File: src/rtl/pipe_stage_reg.sv
// Pipeline stage register: valid/ready handshake, optional 2-entry skid
// buffer (registered in_ready), synchronous flush and starvation counter.
//
// state    | meaning
// ---------+-------------------------------------------------
// ST_EMPTY | no valid item held
// ST_FULL  | main entry valid, skid entry empty
// ST_SKID  | main and skid entries valid, upstream stalled
module pipe_stage_reg #(
  parameter int DATA_W    = 101,
  parameter int CTRL_W    = 5,
  parameter int SKID      = 1,
  parameter int ZERO_DATA = 1,
  parameter int CNT_W     = 8
) (
  input  logic              clk,
  input  logic              reset,
  input  logic              in_valid,
  output logic              in_ready,
  input  logic [DATA_W-1:0] in_data,
  input  logic [CTRL_W-1:0] in_ctrl,
  input  logic              flush,
  output logic              out_valid,
  input  logic              out_ready,
  output logic [DATA_W-1:0] out_data,
  output logic [CTRL_W-1:0] out_ctrl,
  output logic [CNT_W-1:0]  bubble_cnt
);

  localparam logic [1:0] ST_EMPTY = 2'd0;
  localparam logic [1:0] ST_FULL  = 2'd1;
  localparam logic [1:0] ST_SKID  = 2'd2;

  logic [1:0]        state;
  logic [DATA_W-1:0] main_data;
  logic [CTRL_W-1:0] main_ctrl;
  logic              push;
  logic              pop;

  assign out_valid = (state != ST_EMPTY);
  assign out_data  = main_data;
  // A bubble must never carry write enables downstream.
  assign out_ctrl  = out_valid ? main_ctrl : '0;
  assign push      = in_valid & in_ready;
  assign pop       = out_valid & out_ready;

  generate
    if (SKID != 0) begin : g_skid
      logic [DATA_W-1:0] skid_data;
      logic [CTRL_W-1:0] skid_ctrl;
      logic              ready_q;

      // in_ready comes straight from a flop so upstream sees no combinational path.
      assign in_ready = ready_q;

      // Three-state stage control with skid entry; flush drops everything, push included.
      always_ff @(posedge clk) begin
        if (!reset) begin
          state     <= ST_EMPTY;
          main_data <= '0;
          main_ctrl <= '0;
          skid_data <= '0;
          skid_ctrl <= '0;
          ready_q   <= 1'b1;
        end else if (flush) begin
          state     <= ST_EMPTY;
          main_ctrl <= '0;
          skid_ctrl <= '0;
          ready_q   <= 1'b1;
          if (ZERO_DATA != 0) begin
            main_data <= '0;
            skid_data <= '0;
          end
        end else begin
          case (state)
            ST_EMPTY: begin
              if (push) begin
                state     <= ST_FULL;
                main_data <= in_data;
                main_ctrl <= in_ctrl;
              end
            end
            ST_FULL: begin
              if (push && pop) begin
                main_data <= in_data;
                main_ctrl <= in_ctrl;
              end else if (push) begin
                state     <= ST_SKID;
                skid_data <= in_data;
                skid_ctrl <= in_ctrl;
                ready_q   <= 1'b0;
              end else if (pop) begin
                state     <= ST_EMPTY;
                main_ctrl <= '0;
                if (ZERO_DATA != 0) main_data <= '0;
              end
            end
            ST_SKID: begin
              if (pop) begin
                state     <= ST_FULL;
                main_data <= skid_data;
                main_ctrl <= skid_ctrl;
                skid_ctrl <= '0;
                ready_q   <= 1'b1;
                if (ZERO_DATA != 0) skid_data <= '0;
              end
            end
            default: begin
              state     <= ST_EMPTY;
              main_ctrl <= '0;
              skid_ctrl <= '0;
              ready_q   <= 1'b1;
            end
          endcase
        end
      end
    end else begin : g_single
      // Single entry: can accept when empty or when the head leaves this cycle.
      assign in_ready = ~out_valid | out_ready;

      // Two-state stage control; a push always lands in main (with or without a pop).
      always_ff @(posedge clk) begin
        if (!reset) begin
          state     <= ST_EMPTY;
          main_data <= '0;
          main_ctrl <= '0;
        end else if (flush) begin
          state     <= ST_EMPTY;
          main_ctrl <= '0;
          if (ZERO_DATA != 0) main_data <= '0;
        end else if (push) begin
          state     <= ST_FULL;
          main_data <= in_data;
          main_ctrl <= in_ctrl;
        end else if (pop) begin
          state     <= ST_EMPTY;
          main_ctrl <= '0;
          if (ZERO_DATA != 0) main_data <= '0;
        end
      end
    end
  endgenerate

  // Starvation counter: downstream ready but nothing to give; saturates, reset-only clear.
  always_ff @(posedge clk) begin
    if (!reset) begin
      bubble_cnt <= '0;
    end else if (out_ready && !out_valid && (bubble_cnt != {CNT_W{1'b1}})) begin
      bubble_cnt <= bubble_cnt + 1'b1;
    end
  end

endmodule

File: config.mk
export PLATFORM = asap7
export DESIGN_NAME = pipe_stage_reg
export DESIGN_NICKNAME = d
export VERILOG_FILES = /design/src/rtl/pipe_stage_reg.sv
export SDC_FILE = /design/constraint.sdc
export NUM_CORES = 1
export LEC_CHECK = 0
export ABC_AREA = 1
export BUFFER_PORTS_ARGS = -buffer_cell BUFx2_ASAP7_75t_R
export CORE_MARGIN = 1
export CORE_UTILIZATION = 28
export CORNER = TC
export CTS_CLUSTER_DIAMETER = 10
export DETAILED_ROUTE_END_ITERATION = 10
export GPL_TIMING_DRIVEN = 0
export PLACE_DENSITY = 0.55
export SKIP_LAST_GASP = 1
export SLEW_MARGIN = 10
export SYNTH_ARGS = -nofsm -noshare
export SYNTH_HDL_FRONTEND = slang
export SYNTH_SLANG_ARGS = --single-unit
File: constraint.sdc
# times in ps, capacitances in fF
create_clock -name clk -period 534 [get_ports clk]
set_clock_uncertainty 5 [all_clocks]
set_input_delay 0 -clock clk [delete_from_list [all_inputs] [get_ports clk]]
set_output_delay 0 -clock clk [all_outputs]
set_load 5 [all_outputs]
==> summary.md, run 1 <==
| Metric | Value |
|---|---|
| Buf+Inv Stages, Crit Path | 5 |
| Share of post-route cells with drive strength above 1 | 39.0% |
| Die Y | 29.2 microns |
| Slowest stage delay, CP | 82 ps |
| Final wirelength | 5580 microns |
| Initial DRC Count | 242 |
| RSZ-0062 raised after global routing | false |
| Proportion of synthesized chip area in sequential cells | 31.5% |
| DR vias/cell | 6.09 |
| H-tree depth | 1 |
| # clock sinks | 223 |
| Startpoint Class | flop |
| WL/cell | 1.98 microns |
| Port buffer count | 224 |
| Worst path most repeated cell | BUFx2 |
| Post-Syn Area | 207 sq um |
| Synthesis Warnings | 1 |
| LEAKAGE | 247 nW |
| Die area | 851 sq um |
| Synthesis-to-finish area growth | 36.5% |
| M3 wire length | 2800 microns |
| M2 WL | 2140 microns |
| Hold-fix buffers, CTS | 449 |
| CP max stage cell | DFFHQNx1 |
| Post-DP HPWL | 3930 microns |
| Crit end category | flop |
| Worst Hold Class | in -> reg |
| Share of the synthesized area in the top cell type | 31.5% |
| RePlAce Congestion | 0.585 |
| CP arrival | 445 ps |
| Final Hold Viols | 0 |
| Status | finished clean |
| Clock Latency Late Sink | 89 ps |
| Core area | 732 sq um |
| Yosys reg bits | 223 |
| Max VDD drop | 2.89 mV |
| Setup WS pre-CTS | 195 ps |
| Hold_ws | 0.553 ps |
| PnR worst setup slack | 158 ps |
| CP Class | reg -> reg |
| DR vias | 17100 |
| Final Util | 38.5% |
| Clk slew on worst S/H paths | 14 ps |
| Boundary Pins | 227 |
| CP max FO | 10 |
| Grt ovf | 0 |
| Max-cap violations | 0 |
| Drt pass-1 iters | 4 |
| Row cnt | 100 |
| Post-route setup TNS | 0 ps |
| PwrDens | 5000 mW/mm^2 |
| Period minus WS final | 376 ps |
| Pin count of the biggest net entering global routing | 20 |
| Gr usage total | 7.63% |
| Number of diodes | 0 |
| Biggest area consumer among synthesized cells | DFFHQNx1 |
| Final std cells w/o fill | 2812 |
| Commonest non-fill, non-tap cell in the layout | BUFx2 |
| Post-synth cell types | 28 |
| Worst path cell trace | INVx2 > NOR2x2 > NAND2x1 > BUFx2 > BUFx2 > OR4x1 > BUFx2 > AOI21x1 > BUFx2 |
| Final Net Count | 2660 |
| Top cells by area, synth | DFFHQNx1 (31%), AOI21x1 (12%), OAI21x1 (12%), NOR2x1 (9.4%), NAND3x1 (8.3%) |
| Drt drc | 0 |
| Global-route wire length before repair | 8400 microns |
| Most frequent cells in the layout | BUFx2 (874), INVx1 (327), NOR2x1 (223), DFFHQNx1 (223), AOI21x1 (219) |
| Max clock buf depth | 3 |
| Placed insts | 2206 |
| Slew Viols, Final | 0 |
| Post-DRT Antenna Nets | 0 |
| Worst path top cell family by delay | buffers and inverters |
| M4 wire len | 394 microns |
| Clock root buffer | BUFx8 |
| Syn nets | 1842 |
| Peak Freq | 2.66 GHz |
| Slew Limit Headroom | 72.9% |
| Vias in the first global route | 16400 |
| Postcts setup bufs | 0 |
| Worst-margin pin slew | 86.7 ps |
| Syn_area_per_cell | 0.119 sq um |
| CTS tree | built |
| Post-synthesis instance total | 1731 |
| Starting Density | 28.2% |
| Fin crit share | 70.4% |
| Count of cells resized by post-cts repair | 0 |
| Num CTS Buffers | 21 |
| Final setup viols | 0 |
| Chip width | 29.2 microns |
| Worst endpoint required time | 603 ps |
## synthesized netlist by cell type (all sizes together)
cell    count
INV       333
NOR2      225
DFFHQN    223
AOI21     219
OAI21     216
BUF       153
NAND2     126
NAND3     107
OR4       101
AO21        9
OR5         5
AND2        3
NOR3        3
AND3        2
OA21        2
XOR2        2
AOI211      1
OR3         1
## metal layers
metal	part of all wire (%)	up-vias	global-route usage [%]
M2	38	9072	16.8
M7	0.13	-	0.117
M3	50	705	16.2
M6	0	4	0
M5	4.2	4	2.35
M1	-	7131	-
M4	7.1	213	1.62
## state kept, by name (all words and copies together) (netlist names)
signal / count
bubble_cnt: 8
g_skid.skid_ctrl: 5
g_skid.skid_data: 101
in_ready: 1
main_ctrl: 5
out_data: 101
state: 2
## power breakdown
part	switching, mW	leakage, nW	internal [mW]	total, mW
clock network	0.237	13.6	0.314	0.550
registers	0.00486	49.2	0.520	0.525
logic	0.201	184	0.136	0.336
## worst paths after layout
kind | slack, ps | to | depth (start not counted) | startpoint
max | 158 | g_skid.skid_data[45] | 9 | state[1]
min | 0.6 | out_data[82] | 8 | in_data[82]
max reg2reg | 158 | g_skid.skid_data[45] | 9 | state[1]
min reg2reg | 53 | bubble_cnt[1] | 1 | bubble_cnt[1]
## metrics by stage
stage               cell area [sq um]  power (mW)
floorplan                         207       0.761
global placement                  230       0.820
detailed placement                230       0.821
CTS                               273        1.41
global route                      282        1.45
finish                            282        1.41
## cell type report
type                            count  area [sq um]
Buffer                            153          14.7
Clock buffer                       25          7.45
Clock inverter                     10          2.64
Fill cell                        3476           450
Inverter                          333          14.7
Multi-Input combinational cell   1022           112
Sequential cell                   223          65.0
Tap cell                          251          7.32
Timing Repair Buffer              795          58.0
## cells by family (layout without fill, tap and decap cells)
group | Yosys count | count (layout) | synth area share [%]
and+or+nand+nor | 573 | 573 | 29.1
buffers and inverters | 486 | 1316 | 14.2
AOI/OAI and AO/OA | 447 | 447 | 25.1
DFF | 223 | 223 | 31.5
xor gates and xnor gates | 2 | 2 | 0.155
## tightest hold or removal path, cell delays in order
cell and delay [ps]:
BUFx2 15, BUFx2 18, BUFx2 19, INVx1 8
BUFx2 18, AOI21x1 9, NOR2x1 11, NOR2x1 11
Note: power is estimated with default switching activity, not from simulation.
==> run 2: changes to the inputs <==
- clock period: 534 -> 363 ps (I/O delays scaled with it)
==> run 2 against run 1 <==
Compared with the run above: sequential share of layout area rose by 0.15 points; non-clock buffer count is 24 lower; count of clock-buffer cells in the layout stayed put; utilization shrank 0.24 points; register-to-register slack lost 140 ps; combinational power increased by 47%; cell count down 0.85%; routed wire length decreased by 0.38%; highest routed layer unchanged.
==> summary.md, run 2 (synthesized netlist as in run 1, its figures left out) <==
| Metric | Value |
|---|---|
| Starting Density | 28.2% (unchanged) |
| Die area | 851 sq um (unchanged) |
| Final Net Count | 2636 (was 2660) |
| Grt ovf | 0 (unchanged) |
| Max clock buf depth | 3 (unchanged) |
| LEAKAGE | 243 nW (was 247 nW) |
| Clock root buffer | BUFx8 (unchanged) |
| Register-to-register setup slack | 18 ps (was 158 ps) |
| Worst endpoint required time | 427 ps (was 603 ps) |
| Startpoint Class | flop (unchanged) |
| Storage cell area | 65.0 sq um (about the same) |
| Number of fill cells in the layout | 3475 (was 3476) |
| WL/cell | 1.99 microns (was 1.98 microns) |
| Max VDD drop | 4.25 mV (was 2.89 mV) |
| Clock Latency Late Sink | 89 ps (about the same) |
| M3 wire length | 2780 microns (was 2800 microns) |
| DR vias | 17100 (about the same) |
| Sequential fraction of design power | 37.2% (about the same) |
| Share of power burned in the clock network | 39.0% (about the same) |
| Slew Viols, Final | 0 (unchanged) |
| Port buffer count | 224 (unchanged) |
| Worst hold path startpoint | in_data[82] (unchanged) |
| Global-route wire length before repair | 8390 microns (was 8400 microns) |
| Final Hold Viols | 0 (unchanged) |
| Placed insts | 2206 (unchanged) |
| RePlAce Congestion | 0.585 (unchanged) |
| Power share of the combinational group | 23.8% (about the same) |
| M4 wire len | 404 microns (was 394 microns) |
| CP Class | reg -> reg (unchanged) |
| GR Util M4 | 1.66% (was 1.62%) |
| Final std cells w/o fill | 2788 (was 2812) |
| Multi-input gate area | 112 sq um (unchanged) |
| Hold path cells | 8 (unchanged) |
| Hold_ws | 0.890 ps (was 0.553 ps) |
| Pin count of the biggest net entering global routing | 20 (unchanged) |
| Drt drc | 0 (unchanged) |
| Peak Freq | 2.90 GHz (was 2.66 GHz) |
| Worst-margin pin slew | 87.7 ps (was 86.7 ps) |
| NetSw | 0.650 mW (was 0.442 mW) |
| Synthesis-to-finish area growth | 35.6% (was 36.5%) |
| Drt pass-1 iters | 4 (unchanged) |
| DR vias/cell | 6.14 (was 6.09) |
| H-tree depth | 1 (unchanged) |
| Worst reg2reg path endpoint | g_skid.skid_data[41] (was g_skid.skid_data[45]) |
| Crit end category | flop (unchanged) |
| Global-route layer with the greatest usage | M2 (unchanged) |
| Final Util | 38.3% (was 38.5%) |
| CP max FO | 10 (unchanged) |
| Number of diodes | 0 (unchanged) |
| Die Y | 29.2 microns (unchanged) |
| Post-route setup TNS | 0 ps (unchanged) |
| Reg2Reg Launch Point | state[1] (unchanged) |
| M3 Use GR | 16.0% (was 16.2%) |
| Most frequent cells in the layout | BUFx2 (850), INVx1 (327), NOR2x1 (223), DFFHQNx1 (222), AOI21x1 (219) (was BUFx2 (874), INVx1 (327), NOR2x1 (223), DFFHQNx1 (223), AOI21x1 (219)) |
| PwrDens | 7410 mW/mm^2 (was 5000 mW/mm^2) |
| Internal | 1.43 mW (was 0.969 mW) |
| M2 WL | 2130 microns (was 2140 microns) |
| Clk slew on worst S/H paths | 14 ps (about the same) |
| Initial DRC Count | 206 (was 242) |
| Postcts setup bufs | 0 (unchanged) |
| Fin crit share | 95.0% (was 70.4%) |
| Row cnt | 100 (unchanged) |
| Worst Hold Class | in -> reg (unchanged) |
| Commonest non-fill, non-tap cell in the layout | BUFx2 (unchanged) |
| WHS Endpoint | out_data[82] (unchanged) |
| M2 Usage GRT | 16.9% (was 16.8%) |
| Boundary Pins | 227 (unchanged) |
| Gr usage total | 7.62% (was 7.63%) |
| Share of post-route cells with drive strength above 1 | 38.5% (was 39.0%) |
| Final setup viols | 0 (unchanged) |
| # clock sinks | 223 (unchanged) |
| Slew Limit Headroom | 72.6% (was 72.9%) |
| RSZ-0062 raised after global routing | false (unchanged) |
| Core area | 732 sq um (unchanged) |
| Status | finished clean (unchanged) |
| Final wirelength | 5560 microns (was 5580 microns) |
| CTS tree | built (unchanged) |
| Num CTS Buffers | 21 (unchanged) |
| Post-DP HPWL | 3930 microns (unchanged) |
| Vias in the first global route | 16300 (was 16400) |
| Post-DRT Antenna Nets | 0 (unchanged) |
| PnR worst setup slack | 18.2 ps (was 158 ps) |
| Max-cap violations | 0 (unchanged) |
| Setup WS pre-CTS | 23.9 ps (was 195 ps) |
| Sw frac | 31.3% (about the same) |
| Period minus WS final | 345 ps (was 376 ps) |
| Worst Reg2Reg Path Length in Cells | 8 (was 9) |
| Chip width | 29.2 microns (unchanged) |
| CP arrival | 409 ps (was 445 ps) |
run 2: cell count changes in the layout (fill, tap and decap cells not counted), sizes merged:
cell	change
BUF	-24
run 2: worst max path at each step:
stage             start                    to  slack [ps]  cells after the start
2_1_floorplan  state[1]          out_data[50]          73                      9
3_3_place_gp   state[1]          out_data[22]          26                      9
3_5_place_dp   state[1]          out_data[29]          24                      9
4_1_cts        state[1]  g_skid.skid_data[42]           9                      8
5_1_grt        state[0]   g_skid.skid_data[7]           7                     10
6_report       state[1]  g_skid.skid_data[41]          18                      8
run 2: final cells by class:
cell class / count / share of cell area (%)
plain buffers: 153 / 5.25
flip-flops and latches: 223 / 23.2
clock buffers: 25 / 2.66
multi-input cells: 1022 / 40.1
well taps: 251 / 2.61
inverters: 333 / 5.24
repair buffers: 771 / 20.0
clock inverters: 10 / 0.941
run 2: worst max-delay path, stage by stage, from the launching register on:
cell,delay (ps)
DFFHQNx2,75
INVx2,28
NOR2x2,20
NAND2x1,21
BUFx2,48
BUFx2,47
OR4x1,39
BUFx2,21
AOI21x1,12
run 2: stage by stage:
step           instance area, sq um  total power, mW
6_report                        280             2.08
5_1_grt                         280             2.14
4_1_cts                         273             2.07
3_5_place_dp                    230             1.21
3_3_place_gp                    230             1.21
2_1_floorplan                   207             1.12
run 2: what timing repair did:
action / 4_1_cts / 5_1_grt
hold buffers: 449 / 98
setup endpoints to repair: 0 / 30
gates resized for setup: 0 / 1
hold endpoints to repair: 222 / 74
run 2: per-layer routing:
layer	vias to the layer above	share of wire (%)
M7	-	0.13
M6	4	0
M5	6	4.2
M4	218	7.3
M3	748	50
M2	9051	38
M1	7083	-
run 2: power by group through the flow:
stage / logic [mW] / clock network (mW) / registers [mW]
after floorplan: 0.326 / 0 / 0.794
after global placement: 0.412 / 0 / 0.794
after detailed placement: 0.413 / 0 / 0.795
after CTS: 0.481 / 0.820 / 0.773
after global routing: 0.519 / 0.846 / 0.771
final: 0.495 / 0.809 / 0.772
